**config.mk**
```make
export PLATFORM = asap7
export DESIGN_NAME = mem_access_unit
export DESIGN_NICKNAME = d
export VERILOG_FILES = /design/src/rtl/mem_access_unit.sv
export SDC_FILE = /design/constraint.sdc
export NUM_CORES = 1
export LEC_CHECK = 0
export ABC_CLOCK_PERIOD_IN_PS = 370
export BUFFER_PORTS_ARGS = -buffer_cell BUFx2_ASAP7_75t_R
export CAP_MARGIN = 20
export CORE_MARGIN = 1.2
export CORE_UTILIZATION = 55
export CORNER = TC
export DETAILED_ROUTE_END_ITERATION = 16
export PLACE_DENSITY = 0.79
export SYNTH_ARGS = -nofsm -noshare
export SYNTH_HDL_FRONTEND = slang
export SYNTH_SLANG_ARGS = --single-unit
export TNS_END_PERCENT = 20
```
**constraint.sdc**
```tcl
# times in ps, capacitances in fF
create_clock -name clk -period 370 [get_ports clk]
set_input_delay 37 -clock clk [delete_from_list [all_inputs] [get_ports clk]]
set_output_delay 37 -clock clk [all_outputs]
set_load 5 [all_outputs]
```
**src/rtl/mem_access_unit.sv**
```systemverilog
// Load/store initiator between the pipeline MEM stage and a word-wide data_mem.
// Sub-word loads are lane-extracted and extended; sub-word stores use read-modify-write.
//
// state   | meaning
// IDLE    | ready for a request
// READ    | mem_read strobe, one cycle
// CAPTURE | latch read word, extend load data or merge store lane
// WRITE   | mem_write strobe, one cycle
// RESP    | resp_valid pulse with registered result
module mem_access_unit #(
    parameter int SIZE = 1024
) (
    input  logic        clk,
    input  logic        reset,
    input  logic        req_valid,
    output logic        req_ready,
    input  logic        req_write,
    input  logic [1:0]  req_size,
    input  logic        req_signed,
    input  logic [31:0] req_addr,
    input  logic [31:0] req_wdata,
    output logic        resp_valid,
    output logic [31:0] resp_rdata,
    output logic        resp_err,
    output logic        mem_write,
    output logic        mem_read,
    output logic [31:0] mem_address,
    output logic [31:0] mem_write_data,
    input  logic [31:0] mem_read_data
);

    localparam logic [31:0] ADDR_LIMIT = 32'(4 * SIZE);

    typedef enum logic [2:0] {
        S_IDLE,
        S_READ,
        S_CAPTURE,
        S_WRITE,
        S_RESP
    } state_t;

    state_t      state_q, state_d;
    logic [31:0] addr_q, addr_d;
    logic [1:0]  size_q, size_d;
    logic        write_q, write_d;
    logic        signed_q, signed_d;
    logic [31:0] wdata_q, wdata_d;
    logic [31:0] rdata_q, rdata_d;
    logic        err_q, err_d;

    logic        req_err;
    logic [7:0]  rd_byte;
    logic [15:0] rd_half;
    logic [31:0] load_ext;
    logic [31:0] merged;

    assign req_err = (req_size == 2'b11)
                   || (req_size == 2'b01 && req_addr[0])
                   || (req_size == 2'b10 && req_addr[1:0] != 2'b00)
                   || (req_addr >= ADDR_LIMIT);

    always_comb begin
        rd_byte = mem_read_data[7:0];
        case (addr_q[1:0])
            2'd0: rd_byte = mem_read_data[7:0];
            2'd1: rd_byte = mem_read_data[15:8];
            2'd2: rd_byte = mem_read_data[23:16];
            2'd3: rd_byte = mem_read_data[31:24];
            default: rd_byte = mem_read_data[7:0];
        endcase
        rd_half = addr_q[1] ? mem_read_data[31:16] : mem_read_data[15:0];

        case (size_q)
            2'b00:   load_ext = {{24{signed_q & rd_byte[7]}}, rd_byte};
            2'b01:   load_ext = {{16{signed_q & rd_half[15]}}, rd_half};
            default: load_ext = mem_read_data;
        endcase
    end

    // Store merge: the read word with only the addressed lane replaced.
    always_comb begin
        merged = mem_read_data;
        if (size_q == 2'b00) begin
            case (addr_q[1:0])
                2'd0: merged[7:0]   = wdata_q[7:0];
                2'd1: merged[15:8]  = wdata_q[7:0];
                2'd2: merged[23:16] = wdata_q[7:0];
                2'd3: merged[31:24] = wdata_q[7:0];
                default: merged = mem_read_data;
            endcase
        end else if (addr_q[1]) begin
            merged[31:16] = wdata_q[15:0];
        end else begin
            merged[15:0] = wdata_q[15:0];
        end
    end

    always_comb begin
        state_d  = state_q;
        addr_d   = addr_q;
        size_d   = size_q;
        write_d  = write_q;
        signed_d = signed_q;
        wdata_d  = wdata_q;
        rdata_d  = rdata_q;
        err_d    = err_q;
        case (state_q)
            S_IDLE: begin
                if (req_valid) begin
                    addr_d   = req_addr;
                    size_d   = req_size;
                    write_d  = req_write;
                    signed_d = req_signed;
                    wdata_d  = req_wdata;
                    rdata_d  = '0;
                    err_d    = req_err;
                    if (req_err)
                        state_d = S_RESP;
                    else if (req_write && req_size == 2'b10)
                        state_d = S_WRITE;
                    else
                        state_d = S_READ;
                end
            end
            S_READ:  state_d = S_CAPTURE;
            S_CAPTURE: begin
                if (write_q) begin
                    wdata_d = merged;
                    state_d = S_WRITE;
                end else begin
                    rdata_d = load_ext;
                    state_d = S_RESP;
                end
            end
            S_WRITE: state_d = S_RESP;
            S_RESP:  state_d = S_IDLE;
            default: state_d = S_IDLE;
        endcase
    end

    always_ff @(posedge clk or posedge reset) begin
        if (reset) begin
            state_q  <= S_IDLE;
            addr_q   <= '0;
            size_q   <= '0;
            write_q  <= 1'b0;
            signed_q <= 1'b0;
            wdata_q  <= '0;
            rdata_q  <= '0;
            err_q    <= 1'b0;
        end else begin
            state_q  <= state_d;
            addr_q   <= addr_d;
            size_q   <= size_d;
            write_q  <= write_d;
            signed_q <= signed_d;
            wdata_q  <= wdata_d;
            rdata_q  <= rdata_d;
            err_q    <= err_d;
        end
    end

    logic mem_busy;
    assign mem_busy       = (state_q == S_READ) || (state_q == S_CAPTURE) || (state_q == S_WRITE);
    assign req_ready      = (state_q == S_IDLE);
    assign mem_read       = (state_q == S_READ);
    assign mem_write      = (state_q == S_WRITE);
    assign mem_address    = mem_busy ? {addr_q[31:2], 2'b00} : 32'd0;
    assign mem_write_data = (state_q == S_WRITE) ? wdata_q : 32'd0;
    assign resp_valid     = (state_q == S_RESP);
    assign resp_rdata     = (state_q == S_RESP) ? rdata_q : 32'd0;
    assign resp_err       = (state_q == S_RESP) ? err_q : 1'b0;

endmodule

```
**asap7_excerpts/config.mk**
```make
# Excerpt of asap7/config.mk
# The design's config.mk overrides what is set with ?=.
export DONT_USE_CELLS          = *x1p*_ASAP7* *xp*_ASAP7*
export DONT_USE_CELLS          += SDF* ICG*
export MIN_ROUTING_LAYER       ?= M2
export MIN_CLK_ROUTING_LAYER   ?= M4
export MAX_ROUTING_LAYER       ?= M7
```
**asap7_excerpts/tech.lef**
```lef
# Excerpt of asap7/lef/asap7_tech_1x_201209.lef
LAYER M1
  TYPE ROUTING ;
  DIRECTION VERTICAL ;
  PITCH 0.036 ;
  WIDTH 0.018 ;
END M1
LAYER M2
  TYPE ROUTING ;
  DIRECTION HORIZONTAL ;
  WIDTH 0.018 ;
  PITCH 0.045 0.036 ;
END M2
LAYER M3
  TYPE ROUTING ;
  DIRECTION VERTICAL ;
  PITCH 0.036 ;
  WIDTH 0.018 ;
END M3
LAYER M4
  TYPE ROUTING ;
  DIRECTION HORIZONTAL ;
  PITCH 0.048 ;
  WIDTH 0.024 ;
END M4
LAYER M5
  TYPE ROUTING ;
  DIRECTION VERTICAL ;
  PITCH 0.048 ;
  WIDTH 0.024 ;
END M5
LAYER M6
  TYPE ROUTING ;
  DIRECTION HORIZONTAL ;
  PITCH 0.064 ;
  WIDTH 0.032 ;
END M6
LAYER M7
  TYPE ROUTING ;
  DIRECTION VERTICAL ;
  PITCH 0.064 ;
  WIDTH 0.032 ;
  TYPE ROUTING ;
  DIRECTION VERTICAL ;
END M7
# Excerpt of asap7/lef/asap7sc7p5t_28_R_1x_220121a.lef
SITE asap7sc7p5t
  CLASS CORE ;
  SIZE 0.054 BY 0.270 ;
END asap7sc7p5t
```
**asap7_excerpts/setRC.tcl**
```tcl
# Excerpt of asap7/setRC.tcl
# kohm/um and fF/um, for estimates until the routed wires are extracted.
set_layer_rc -layer M2 -resistance 4.62311E-02 -capacitance 1.84542E-01
set_layer_rc -layer M3 -resistance 3.63251E-02 -capacitance 1.53955E-01
set_layer_rc -layer M4 -resistance 2.03083E-02 -capacitance 1.89434E-01
set_layer_rc -layer M5 -resistance 1.93005E-02 -capacitance 1.71593E-01
set_layer_rc -layer M6 -resistance 1.18619E-02 -capacitance 1.76146E-01
set_layer_rc -layer M7 -resistance 1.25311E-02 -capacitance 1.47030E-01
set_wire_rc -signal -resistance 3.23151E-02 -capacitance 1.73323E-01
set_wire_rc -clock -resistance 5.13971E-02 -capacitance 1.44549E-01
```
**asap7_excerpts/cells.lib**
```liberty
/* Excerpt of the cell library that the flow read, with its values unchanged. It holds, for a
   selection of cell families, the type with the most instances after synthesis (run 1). It also
   covers part of the worst setup path after synthesis (run 1). Delay tables are given for some arcs
   of that path. Further tables are examples, with their first few index points only. Units and
   nominal conditions, the same in each file, are given once. Other cells, attributes and tables are
   omitted. */
/* asap7/lib/NLDM/asap7sc7p5t_OA_RVT_TT_nldm_211120.lib.gz */
library (asap7sc7p5t_OA_RVT_TT_nldm_211120) {
  delay_model : table_lookup;
  capacitive_load_unit (1,ff);
  leakage_power_unit : "1pW";
  time_unit : "1ps";
  voltage_unit : "1V";
  input_threshold_pct_fall : 50;
  input_threshold_pct_rise : 50;
  nom_temperature : 25;
  nom_voltage : 0.7;
  output_threshold_pct_fall : 50;
  output_threshold_pct_rise : 50;
  slew_lower_threshold_pct_fall : 10;
  slew_lower_threshold_pct_rise : 10;
  slew_upper_threshold_pct_fall : 90;
  slew_upper_threshold_pct_rise : 90;
  operating_conditions (PVT_0P7V_25C) {
    process : 1;
    temperature : 25;
    voltage : 0.7;
  }
  lu_table_template (delay_template_7x7_x1) {
    variable_1 : input_net_transition;
    variable_2 : total_output_net_capacitance;
  }
  cell (OA21x2_ASAP7_75t_R) {
    area : 0.10206;
    pin (Y) {
      direction : output;
      function : "(A1 * B) + (A2 * B)";
      timing () {
        related_pin : "A1";
        timing_sense : positive_unate;
        timing_type : combinational;
        cell_rise (delay_template_7x7_x1) {
          index_1 ("5, 10, 20, 40, 80, 160, 320");
          index_2 ("1.44, 2.88, 5.76, 11.52, 23.04, 46.08, 92.16");
          values ( \
            "21.0349, 24.7127, 31.0961, 42.888, 65.8592, 111.526, 202.702", \
            "22.5516, 26.2269, 32.6024, 44.4034, 67.3865, 113.053, 204.213", \
            "25.8528, 29.4723, 35.859, 47.6353, 70.6087, 116.278, 207.46", \
            "31.4207, 35.1185, 41.488, 53.3278, 76.3307, 122.024, 213.208", \
            "39.0918, 42.889, 49.3248, 61.2205, 84.3366, 130.022, 221.215", \
            "49.5126, 53.5061, 60.0619, 71.9549, 95.0135, 140.977, 232.102", \
            "62.9081, 67.4055, 74.4146, 86.3333, 109.276, 155.125, 246.276" \
          );
        }
      }
    }
    pin (A1) {
      direction : input;
      capacitance : 0.554684;
      rise_capacitance : 0.547145;
      fall_capacitance : 0.554684;
    }
    pin (A2) {
      direction : input;
      capacitance : 0.584891;
      rise_capacitance : 0.583924;
      fall_capacitance : 0.584891;
    }
    pin (B) {
      direction : input;
      capacitance : 0.572654;
      rise_capacitance : 0.572654;
      fall_capacitance : 0.565111;
    }
  }
}
/* asap7/lib/NLDM/asap7sc7p5t_SEQ_RVT_TT_nldm_220123.lib */
library (asap7sc7p5t_SEQ_RVT_TT_nldm_220123) {
  power_lut_template (passive_power_template_7x1) {
    variable_1 : input_transition_time;
  }
  cell (DFFASRHQNx1_ASAP7_75t_R) {
    area : 0.37908;
    leakage_power () {
      value : 288.555;
    }
    pin (QN) {
      direction : output;
      function : "IQN";
    }
    pin (CLK) {
      direction : input;
      capacitance : 0.462899;
      rise_capacitance : 0.462899;
      fall_capacitance : 0.461096;
      internal_power () {
        when : "(!D * !RESETN * !SETN * !QN)";
        rise_power (passive_power_template_7x1) {
          index_1 ("5, 10, 20");
          values ( \
            "0.267014, 0.264108, 0.259228" \
          );
        }
      }
    }
    pin (D) {
      direction : input;
      capacitance : 0.561679;
      rise_capacitance : 0.561679;
      fall_capacitance : 0.558755;
    }
    pin (RESETN) {
      direction : input;
      capacitance : 0.73979;
      rise_capacitance : 0.73979;
      fall_capacitance : 0.737324;
    }
    pin (SETN) {
      direction : input;
      capacitance : 1.07945;
      rise_capacitance : 1.07724;
      fall_capacitance : 1.07945;
    }
    ff (IQN,IQNN) {
      clear : "!SETN";
      clocked_on : "CLK";
      next_state : "!D";
      preset : "!RESETN";
    }
  }
}
/* asap7/lib/NLDM/asap7sc7p5t_SIMPLE_RVT_TT_nldm_211120.lib.gz */
library (asap7sc7p5t_SIMPLE_RVT_TT_nldm_211120) {
  lu_table_template (delay_template_7x7_x1) {
    variable_1 : input_net_transition;
    variable_2 : total_output_net_capacitance;
  }
  power_lut_template (power_template_7x7_x1) {
    variable_1 : input_transition_time;
    variable_2 : total_output_net_capacitance;
  }
  cell (NAND2x1_ASAP7_75t_R) {
    area : 0.08748;
    leakage_power () {
      value : 91.2355;
    }
    pin (Y) {
      direction : output;
      function : "(!A) + (!B)";
      timing () {
        related_pin : "A";
        timing_sense : negative_unate;
        timing_type : combinational;
        cell_rise (delay_template_7x7_x1) {
          index_1 ("5, 10, 20, 40, 80, 160, 320");
          index_2 ("0.72, 1.44, 2.88, 5.76, 11.52, 23.04, 46.08");
          values ( \
            "10.3771, 13.3413, 19.1228, 30.5845, 53.379, 98.8811, 189.833", \
            "12.0925, 15.154, 20.9162, 32.3863, 55.2153, 100.62, 191.583", \
            "15.7507, 18.7545, 24.5881, 36.0576, 58.8838, 104.254, 195.214", \
            "21.3315, 25.3203, 32.1452, 43.7216, 66.2966, 111.945, 202.613", \
            "29.1912, 34.8475, 43.9521, 58.3469, 81.6269, 126.7, 217.199", \
            "40.4332, 48.1528, 60.5689, 80.4883, 110.823, 157.212, 247.532", \
            "57.4361, 67.6185, 84.5849, 111.54, 153.242, 214.379, 309.309" \
          );
        }
      }
    }
    pin (A) {
      direction : input;
      capacitance : 0.990183;
      rise_capacitance : 0.990183;
      fall_capacitance : 0.953971;
    }
    pin (B) {
      direction : input;
      capacitance : 0.990331;
      rise_capacitance : 0.988843;
      fall_capacitance : 0.990331;
    }
  }
  cell (NOR2x1_ASAP7_75t_R) {
    area : 0.08748;
    leakage_power () {
      value : 82.0628;
    }
    pin (Y) {
      direction : output;
      function : "(!A * !B)";
      internal_power () {
        related_pin : "B";
        rise_power (power_template_7x7_x1) {
          index_1 ("5, 10, 20");
          index_2 ("0.72, 1.44");
          values ( \
            "0.228081, 0.232551", \
            "0.22085, 0.227728", \
            "0.215885, 0.21955" \
          );
        }
      }
    }
    pin (A) {
      direction : input;
      capacitance : 1.00136;
      rise_capacitance : 0.963743;
      fall_capacitance : 1.00136;
    }
    pin (B) {
      direction : input;
      capacitance : 1.01718;
      rise_capacitance : 1.01718;
      fall_capacitance : 1.01471;
    }
  }
}
```
# Use of the excerpt's cells after synthesis (run 1)
# synth_cell_usage
cell_type	count	total_area_um2
DFFASRHQNx1	104	39.424
NOR2x1	104	9.098
NAND2x1	73	6.386
OA21x2	69	7.042
other types (26)	384	36.056
all cells	734	98.007

# Slew, load and delay along the worst setup path after synthesis (run 1)
# OpenSTA, ideal clock, no wires.
# synth_launch
path_kind	reg2reg
launch_clk_at_ps	0.0
# synth_arcs
cell_type	pins	edges	in_slew_ps	output_load_fF	cell_delay_ps	t_out_ps
DFFASRHQNx1	CLK->QN	rise->fall	0.0	3.86	70.0	70.0
NAND2x1	A->Y	fall->rise	44.4	4.32	39.4	109.4
OR2x2	B->Y	rise->rise	50.0	2.67	33.4	142.8
OA21x2	A1->Y	rise->rise	17.1	0.53	22.6	165.4
BUFx2	A->Y	rise->rise	8.7	8.12	32.6	198.0
BUFx3	A->Y	rise->rise	39.1	12.16	40.8	238.9
OAI21x1	B->Y	rise->fall	39.8	1.11	17.8	256.7
OAI22x1	B2->Y	fall->rise	19.6	0.56	16.1	272.8
# synth_capture
arrival_ps	272.8
required_time_ps	341.8
slack_ps	69.0

==> results of run 1 <==
path summary, 6_finish.rpt:
kind                                       to  cells past startpoint
setup / recovery           mem_write_data[28]                      5
hold reg to reg                    rdata_q[4]                      1
setup reg to reg                   rdata_q[8]                      6
hold / removal                    wdata_q[30]                      4
max in group asynchronous          rdata_q[7]                      5
min in group asynchronous          wdata_q[5]                      4
layout make-up:
class,instances,area share (%)
multi-input cells,519,41.5
flip-flops and latches,104,31.6
repair buffers,290,17.7
tie cells,106,3.72
well taps,96,2.25
inverters,47,1.67
clock buffers,13,1.32
clock inverters,3,0.211
cell usage in the layout (no fill, tap or decap), types with 11 or more instances in the layout:
cell	instances
AND2x2	26
AND3x1	45
AO21x1	32
AOI21x1	16
AOI22x1	15
BUFx2	266
BUFx3	14
DFFASRHQNx1	104
INVx1	46
NAND2x1	73
NOR2x1	104
OA211x2	23
OA21x2	69
OAI21x1	18
OAI22x1	16
OR2x2	11
OR3x1	32
OR4x1	13
TIEHIx1	104
report_power, final:
group          total (mW)  internal (mW)  switching, mW  leakage (nW)
Combinational       0.217         0.0989          0.118          77.0
Clock               0.199         0.0866          0.113          2.40
Sequential          0.323          0.285         0.0375          17.8
Total               0.738          0.471          0.268          97.2
worst register-to-register path, stage delays in order (launching register included):
cell and delay [ps]:
DFFASRHQNx1 77, BUFx3 29, NAND2x1 29, NOR2x1 49
AND2x2 56, AND3x1 58, AOI21x1 26
layer usage:
| metal | up-vias | global-route usage [%] | wire length (um) |
|---|---|---|---|
| M7 | - | 0 | 0 |
| M3 | 752 | 24.9 | 1270 |
| M1 | 3088 | - | - |
| M4 | 129 | 5.22 | 397 |
| M2 | 4444 | 27.6 | 839 |
| M6 | 0 | 0 | 0 |
| M5 | 0 | 4.19 | 114 |
state kept, by name (all words and copies together) (netlist names):
name and count:
err_q 1, addr_q 32, size_q 2, wdata_q 32, signed_q 1, write_q 1, state_q 3, rdata_q 32
stage by stage:
| step | hold WS [ps] | cells | util, % | power [mW] | cell area [sq um] |
|---|---|---|---|---|---|
| 2_1_floorplan | 42.5 | 838 | - | 0.489 | 103 |
| 3_3_place_gp | 58.7 | 1095 | 68.4 | 0.529 | 118 |
| 3_5_place_dp | 59.0 | 1095 | 68.4 | 0.532 | 118 |
| 4_1_cts | 1.26 | 1168 | 71.9 | 0.734 | 124 |
| 5_1_grt | -1.10 | 1178 | 72.4 | 0.760 | 125 |
| 6_report | 3.18 | 1178 | 72.4 | 0.738 | 125 |
what timing repair did:
| item | in CTS | in global routing |
|---|---|---|
| endpoints found under the setup margin | 23 | 45 |
| setup buffers | 1 | 1 |
| resized for setup | 0 | 3 |
| hold buffers | 56 | 9 |
| endpoints found under the hold margin | 87 | 9 |
| cloned | 0 | 0 |
kinds of logic after synthesis:
family	Yosys count	share of synthesized area (%)
AOI/OAI and AO/OA	207	24.5
and+or+nand+nor	312	28.2
DFF	104	40.2
other	2	0.0893
buffers and inverters	109	6.98
==> run_results.csv, run 1 <==
group,metric,value,unit
status,status,"complete, no violations",
cts,clk_pin_slew_worst_paths,31,ps
floorplan,die_height,15.7,um
global_routing,grt_pass1_vias,7595,
route,num_vias,8413,
critical_path,critPathArrivalTime,315,ps
sta,skew,5.09,ps
sta,tightestPinTransition,123,ps
sta,setup-violations-final,0,
critical_path,rr_startpoint,"state_q[2]",
finish,antenna_cells,0,
finish,layout.area.seq,39.4,sq um
floorplan,rows,48,
place,numPortBuffers,201,
global_routing,overflow,0,
floorplan,die_w,15.7,um
synth,synth_area_per_cell,0.134,sq um
finish,drive_gt1_share,40.5,%
sta,period_share,95.2,%
synth,synth_common_cells,"DFFASRHQNx1 (104), NOR2x1 (104), NAND2x1 (73), OA21x2 (69), BUFx2 (56)",
floorplan,core,172,sq um
critical_path,start_kind,"flip-flop",
pwr,p_leak,97.2,nW
synth,syn-cell-area,98.0,sq um
finish,multi_input_area,51.7,sq um
min_path,hold_path.startpoint,"req_wdata[30]",
finish,fillerInstances,971,
global_routing,grt_pass1_wl,3.94,mm
critical_path,regToRegSetupSlack,28,ps
route,drc,0,
place,globalplace.congestion,0.609,
synth,ys_types,30,
cts,cts_max_level,3,
critical_path,cp_cell_sequence,"INVx1 -> OR3x2 -> BUFx6f -> NOR2x1 -> BUFx2",
cts,clockRootBuffer,"BUFx4",
global_routing,grt_max_degree,39,
critical_path,critPathLaunch,"state_q[2]",
route,vias_per_cell,7.14,
synth,ys_seq_elements,104,
synth,synthFlopType,"DFFASRHQNx1",
critical_path,cp_slowest_cell,"DFFASRHQNx1",
cts,cts_buffers,9,
route,antenna_left,0,
sta,hold_viol_final,0,
floorplan,die-area,248,sq um
place,hpwl,1.99,mm
global_routing,track_usage,12.6,%
synth,synthArstFlopShare,100,%
sta,rsz0062_at_grt,"no",
pwr,p_per_area,5930,nW/um^2
sta,slew_headroom,61.4,%
critical_path,cp_max_fo,28,
route,firstDrtPassIters,4,
sta,fin_ws,17.6,ps
sta,max_freq,2840,MHz
synth,yosysTopAreaCellShare,40.2,%
critical_path,critPathKind,"flip-flop to primary output",
route,wl,2.62,mm
synth,seq_area_frac_synth,40.2,%
finish,synthToLayoutAreaGrowth,27.1,%
critical_path,cp_top_family,"buffers and inverters",
critical_path,slowest_delay,74,ps
critical_path,crit_required,333,ps
route,drt_iter0_drc,270,
min_path,hp-class,"input pin to flip-flop",
sta,setup_tns,0,ps
synth,yosys_warnings,1,
sta,finalCriticalPeriod,352,ps
place,dp_worst_setup_slack,39.0,ps
critical_path,crit_buf_inv,3,
sta,drv_slew,0,
route,wl_per_cell,2.22,um
floorplan,boundaryPins,204,
cts,cts.sinks,104,
floorplan,start_util,56.9,%
pwr,ir_drop,2.15,mV
synth,synth_largest_area_cell,"DFFASRHQNx1",
synth,synth_area_leaders,"DFFASRHQNx1 (40%), NOR2x1 (9.3%), OA21x2 (7.2%)",
cts,cts_buffer_depth,2,
flow_run,max-cap-violations,0,
critical_path,end_kind,"primary output",
finish,nNetsFinal,1180,
cts,cts_tree,"done",
synth,syn_inst,734,
cts,clock_latency,68,ps
Note: power is estimated with default switching activity, not from simulation.
==> run 2: changes to the inputs <==
--- a/config.mk
+++ b/config.mk
@@ -8,11 +8,13 @@
 export ABC_CLOCK_PERIOD_IN_PS = 370
 export BUFFER_PORTS_ARGS = -buffer_cell BUFx2_ASAP7_75t_R
 export CAP_MARGIN = 20
+export CELL_PAD_IN_SITES_DETAIL_PLACEMENT = 1
+export CELL_PAD_IN_SITES_GLOBAL_PLACEMENT = 1
 export CORE_MARGIN = 1.2
-export CORE_UTILIZATION = 55
+export CORE_UTILIZATION = 42
 export CORNER = TC
 export DETAILED_ROUTE_END_ITERATION = 16
-export PLACE_DENSITY = 0.79
+export PLACE_DENSITY = 0.78
 export SYNTH_ARGS = -nofsm -noshare
 export SYNTH_HDL_FRONTEND = slang
 export SYNTH_SLANG_ARGS = --single-unit
==> run 2 against run 1 <==
Sequential power about the same. Critical endpoint is now mem_write. Hold slack got worse by 1.1 ps. Sequential cell count unchanged.
==> run_results.csv, run 2 (synthesized netlist as in run 1, its figures left out) <==
group,metric,value,unit
finish,design_area,127,sq um
cts,cts_tree,"done",
critical_path,critPathArrivalTime,320,ps
critical_path,path_common_cell,"INVx1",
critical_path,critPathKind,"flip-flop to primary output",
sta,finalCriticalPeriod,357,ps
route,drc,0,
finish,drive_gt1_share,41.5,%
sta,drv_slew,0,
critical_path,slowest_delay,80,ps
sta,skew,6.97,ps
floorplan,die_w,17.7,um
route,wl,2.90,mm
critical_path,crit_buf_inv,4,
route,wl_per_cell,2.38,um
finish,layout_commonest_cell,"BUFx2",
cts,cts_max_level,3,
sta,hold_viol_final,0,
sta,fin_ws,12.9,ps
cts,clockRootBuffer,"BUFx4",
place,numPortBuffers,201,
route,firstDrtPassIters,4,
critical_path,crit_required,333,ps
finish,nNetsFinal,1201,
floorplan,boundaryPins,204,
pwr,p_per_area,5870,nW/um^2
global_routing,overflow,0,
floorplan,start_util,42.6,%
critical_path,regToRegSetupSlack,18,ps
sta,setup-violations-final,0,
route,vias_per_cell,6.99,
critical_path,cp_slowest_cell,"DFFASRHQNx1",
place,hpwl,2.17,mm
floorplan,die_height,17.7,um
route,num_vias,8498,
floorplan,die-area,312,sq um
global_routing,track_usage,10.8,%
critical_path,start_kind,"flip-flop",
sta,period_share,96.5,%
pwr,ir_drop,2.28,mV
finish,final_cells,1215,
cts,cts_buffers,9,
sta,rsz0062_at_grt,"no",
critical_path,cp_max_fo,33,
min_path,hp-class,"input pin to flip-flop",
finish,antenna_cells,0,
critical_path,end_kind,"primary output",
sta,hold_ws,2.12,ps
floorplan,rows,56,
finish,top_regs,"addr_q (32), rdata_q (32), wdata_q (32)",
global_routing,grt_pass1_vias,7828,
place,dp.cells,1114,
floorplan,core,230,sq um
critical_path,cp_cell_sequence,"INVx1 -> OR3x1 -> BUFx4 -> INVx1 -> BUFx2",
global_routing,grt_pass1_wl,4.33,mm
place,dp_worst_setup_slack,38.8,ps
cts,cts_buffer_depth,2,
cts,cts.sinks,104,
route,antenna_left,0,
global_routing,grt_max_degree,67,
finish,mostFrequentLayoutCells,"BUFx2 (280), NOR2x1 (104), DFFASRHQNx1 (104), TIEHIx1 (104), NAND2x1 (73)",
cts,clock_latency,71,ps
sta,tightestPinTransition,144,ps
flow_run,max-cap-violations,0,
sta,setup_tns,0,ps
cts,clk_pin_slew_worst_paths,33,ps
finish,synthToLayoutAreaGrowth,29.2,%
critical_path,cp_top_family,"buffers and inverters",
sta,max_freq,2800,MHz
route,drt_iter0_drc,233,
sta,slew_headroom,55.0,%
place,dpl_cell_area,118,sq um
place,globalplace.congestion,0.583,
status,status,"complete, no violations",
pwr,p_leak,98.8,nW
## run 2: cell count changes in the layout (fill, tap and decap cells not counted), sizes merged
cell / change
CKINVDC: +1
BUF: +19
INV: +1
## run 2: cell type report
cell class,instances,area [sq um]
clock buffer,11,1.33
clock inverter,5,0.773
fill,1787,104
inverter,47,2.08
multi-input combinational,519,51.7
sequential,104,39.4
tap,112,3.27
tie,106,4.64
timing repair buffer,311,23.5
## run 2: power by group
| group | internal (mW) | leakage, nW | switching (mW) | total (mW) |
|---|---|---|---|---|
| registers | 0.285 | 17.8 | 0.0380 | 0.323 |
| clock network | 0.0763 | 2.40 | 0.123 | 0.200 |
| logic | 0.101 | 78.6 | 0.121 | 0.222 |
## run 2: worst paths after layout
path,start,to,cells past startpoint
min in group asynchronous,reset,addr_q[29],3
max reg2reg,state_q[2],rdata_q[8],6
min reg2reg,rdata_q[1],rdata_q[1],1
max,state_q[2],mem_write,5
max in group asynchronous,reset,wdata_q[18],4
min,req_wdata[5],wdata_q[5],3
## run 2: through the flow
stage / util (%) / power, mW
2_1_floorplan: - / 0.489
3_3_place_gp: 51.4 / 0.533
3_5_place_dp: 51.4 / 0.535
4_1_cts: 54.4 / 0.740
5_1_grt: 55.0 / 0.766
6_report: 55.0 / 0.744
## run 2: worst register-to-register path, stage by stage (launching register included)
cell	delay, ps
DFFASRHQNx1	82
BUFx3	30
NAND2x1	28
NOR2x1	52
AND2x2	59
AND3x1	59
AOI21x1	25
## run 2: layer usage
metal  track usage (%)  up-vias  routed length, um
M1                   -     3130                  -
M2                25.0     4668               1090
M3                21.4      573               1400
M4                3.13      127                293
M5                3.14        0                110
M6                   0        0                  0
M7                   0        -                  0
## run 2: timing repair
item                                   4_1_cts  5_1_grt
setup buffers                                0        6
setup endpoints to repair                    0       57
hold buffers                                66       13
endpoints found under the hold margin       94       13
gates resized for setup                      0        1
==> run 3: changes to the inputs <==
--- a/config.mk
+++ b/config.mk
@@ -5,16 +5,16 @@
 export SDC_FILE = /design/constraint.sdc
 export NUM_CORES = 1
 export LEC_CHECK = 0
-export ABC_CLOCK_PERIOD_IN_PS = 370
+export ABC_CLOCK_PERIOD_IN_PS = 310
 export BUFFER_PORTS_ARGS = -buffer_cell BUFx2_ASAP7_75t_R
 export CAP_MARGIN = 20
 export CELL_PAD_IN_SITES_DETAIL_PLACEMENT = 1
 export CELL_PAD_IN_SITES_GLOBAL_PLACEMENT = 1
 export CORE_MARGIN = 1.2
-export CORE_UTILIZATION = 42
+export CORE_UTILIZATION = 38
 export CORNER = TC
 export DETAILED_ROUTE_END_ITERATION = 16
-export PLACE_DENSITY = 0.78
+export PLACE_DENSITY_LB_ADDON = 0.1
 export SYNTH_ARGS = -nofsm -noshare
 export SYNTH_HDL_FRONTEND = slang
 export SYNTH_SLANG_ARGS = --single-unit
==> constraint.sdc (replaced) <==
# times in ps, capacitances in fF
create_clock -name clk -period 310 [get_ports clk]
set_input_delay 31 -clock clk [delete_from_list [all_inputs] [get_ports clk]]
set_output_delay 31 -clock clk [all_outputs]
set_load 5 [all_outputs]
==> run 3 against run 2 <==
The run now ends with setup timing unresolved. Register-to-register slack lost 9.6 ps. Cell area grew 5.1%. Cell count grew 4.4%. Die area grew 9.1%. Clock power grew 8%. Via count grew 2.8%. Highest routed layer unchanged. Sequential share of layout area shrank 1.5 points. Largest cell class unchanged. Global-route usage is essentially flat.
==> run_results.csv, run 3 (synthesized netlist as in run 1, its figures left out) <==
group,metric,value,unit
status,status,"complete, but fails checks",
status,violations,"setup timing",
finish,top_regs,"addr_q (32), rdata_q (32), wdata_q (32)",
global_routing,grt_max_degree,64,
sta,finalCriticalPeriod,320,ps
critical_path,cp-endpoint,"mem_write_data[1]",
sta,tightestPinTransition,135,ps
place,numPortBuffers,201,
sta,fin_ws,-10.4,ps
route,wl_per_cell,2.43,um
finish,antenna_cells,0,
sta,slew_headroom,57.8,%
cts,clock_latency,69,ps
sta,skew,5.20,ps
critical_path,cp.depth,5,
min_path,hp-class,"input pin to flip-flop",
critical_path,critPathKind,"flip-flop to primary output",
critical_path,regToRegSetupSlack,9,ps
sta,period_share,103,%
critical_path,crit_required,279,ps
route,firstDrtPassIters,3,
finish,design_area,133,sq um
route,wl,3.08,mm
route,drc,0,
critical_path,critPathArrivalTime,289,ps
floorplan,boundaryPins,204,
place,dpl_cell_area,120,sq um
critical_path,end_kind,"primary output",
finish,mostFrequentLayoutCells,"BUFx2 (220), BUFx3 (123), DFFASRHQNx1 (104), TIEHIx1 (104), NOR2x1 (101)",
critical_path,slowest_delay,71,ps
cts,cts_buffer_depth,2,
sta,setup-violations-final,82,
sta,drv_slew,0,
cts,cts.sinks,104,
floorplan,rows,58,
route,antenna_left,0,
pwr,p_leak,112,nW
finish,nNetsFinal,1250,
route,num_vias,8733,
critical_path,crit_buf_inv,3,
sta,hold_viol_final,0,
global_routing,track_usage,10.8,%
critical_path,r2r_end,"rdata_q[28]",
finish,final_util,53.2,%
floorplan,die-area,341,sq um
global_routing,grt_pass1_vias,8203,
finish,fillerInstances,1870,
flow_run,max-cap-violations,0,
floorplan,start_util,39.2,%
global_routing,grt_pass1_wl,4.64,mm
cts,clockRootBuffer,"BUFx4",
pwr,ir_drop,2.49,mV
critical_path,path_common_cell,"BUFx3",
critical_path,cp_top_family,"buffers and inverters",
global_routing,overflow,0,
cts,cts_max_level,3,
route,drt_iter0_drc,173,
critical_path,ff2ff_path_depth,6,
finish,layout.area.seq,39.4,sq um
sta,rsz0062_at_grt,"yes",
place,globalplace.congestion,0.553,
critical_path,cp_slowest_cell,"DFFASRHQNx1",
cts,clk_pin_slew_worst_paths,33,ps
finish,synthToLayoutAreaGrowth,35.9,%
floorplan,core,250,sq um
sta,max_freq,3120,MHz
cts,cts_buffers,9,
pwr,p_per_area,6630,nW/um^2
floorplan,die_w,18.5,um
floorplan,die_height,18.5,um
finish,layout_commonest_cell,"BUFx2",
finish,drive_gt1_share,44.7,%
finish,multi_input_area,51.9,sq um
place,hpwl,2.26,mm
critical_path,start_kind,"flip-flop",
critical_path,rr_startpoint,"state_q[2]",
cts,cts_tree,"done",
critical_path,cp_max_fo,13,
critical_path,critPathLaunch,"state_q[1]",
route,vias_per_cell,6.89,
critical_path,cp_cell_sequence,"BUFx3 -> OR3x2 -> BUFx6f -> NOR2x1 -> BUFx3",
-- run 3: worst min-delay path by stage --
stage / slack, ps / end / from / cells after the start
after floorplan: 37 / rdata_q[15] / mem_read_data[15] / 2
after global placement: 58 / wdata_q[29] / req_wdata[29] / 3
after detailed placement: 58 / wdata_q[29] / req_wdata[29] / 3
after CTS: 0.6 / wdata_q[7] / req_wdata[7] / 3
after global routing: 0.02 / wdata_q[7] / req_wdata[7] / 3
final: 3 / rdata_q[14] / mem_read_data[14] / 4
-- run 3: what timing repair did --
action                                  in CTS  in global routing
hold endpoints to repair                   102                  0
endpoints found under the setup margin      97                 98
pin swaps                                    0                  1
hold buffers                               116                  0
cloned                                       1                  1
gates resized for setup                    105                 24
setup buffers                                3                  1
-- run 3: worst register-to-register path, stage by stage, from the launching register on --
cell and delay, ps:
DFFASRHQNx1 67, BUFx3 24, NAND2x1 33, OR3x1 60, BUFx3 52, AND3x1 32, OR3x1 17
-- run 3: layout make-up --
cell class / count / area share (%)
clock buffer: 9 / 0.690
clock inverter: 7 / 0.810
inverter: 47 / 1.60
multi-input combinational: 519 / 38.9
sequential: 104 / 29.6
tap: 116 / 2.54
tie: 106 / 3.48
timing repair buffer: 360 / 22.3
-- run 3: power breakdown --
| part | switching [mW] | total, mW | internal [mW] |
|---|---|---|---|
| Sequential | 0.0433 | 0.383 | 0.340 |
| Combinational | 0.150 | 0.284 | 0.134 |
| Clock | 0.150 | 0.216 | 0.0661 |
| Total | 0.343 | 0.883 | 0.540 |
-- run 3: routing by layer --
layer  vias to the layer above  wire length, um  GRT usage, %
M6                           0                0             0
M2                        4891             1170          24.3
M1                        3228                -             -
M3                         498             1500          21.6
M7                           -                0             0
M5                           0              119          3.25
M4                         116              288          3.59
-- run 3: metrics by stage --
stage	instances	TNS, ps	hold WS, ps	setup slack, ps	total power, mW
after CTS	1266	-382	0.583	-11.9	0.881
after detailed placement	1130	0	57.9	16.4	0.645
after floorplan	838	0	36.5	2.35	0.584
after global routing	1268	-1486	0.0151	-21.4	0.913
final	1268	-428	2.94	-10.4	0.883
after global placement	1130	0	57.6	18.6	0.643
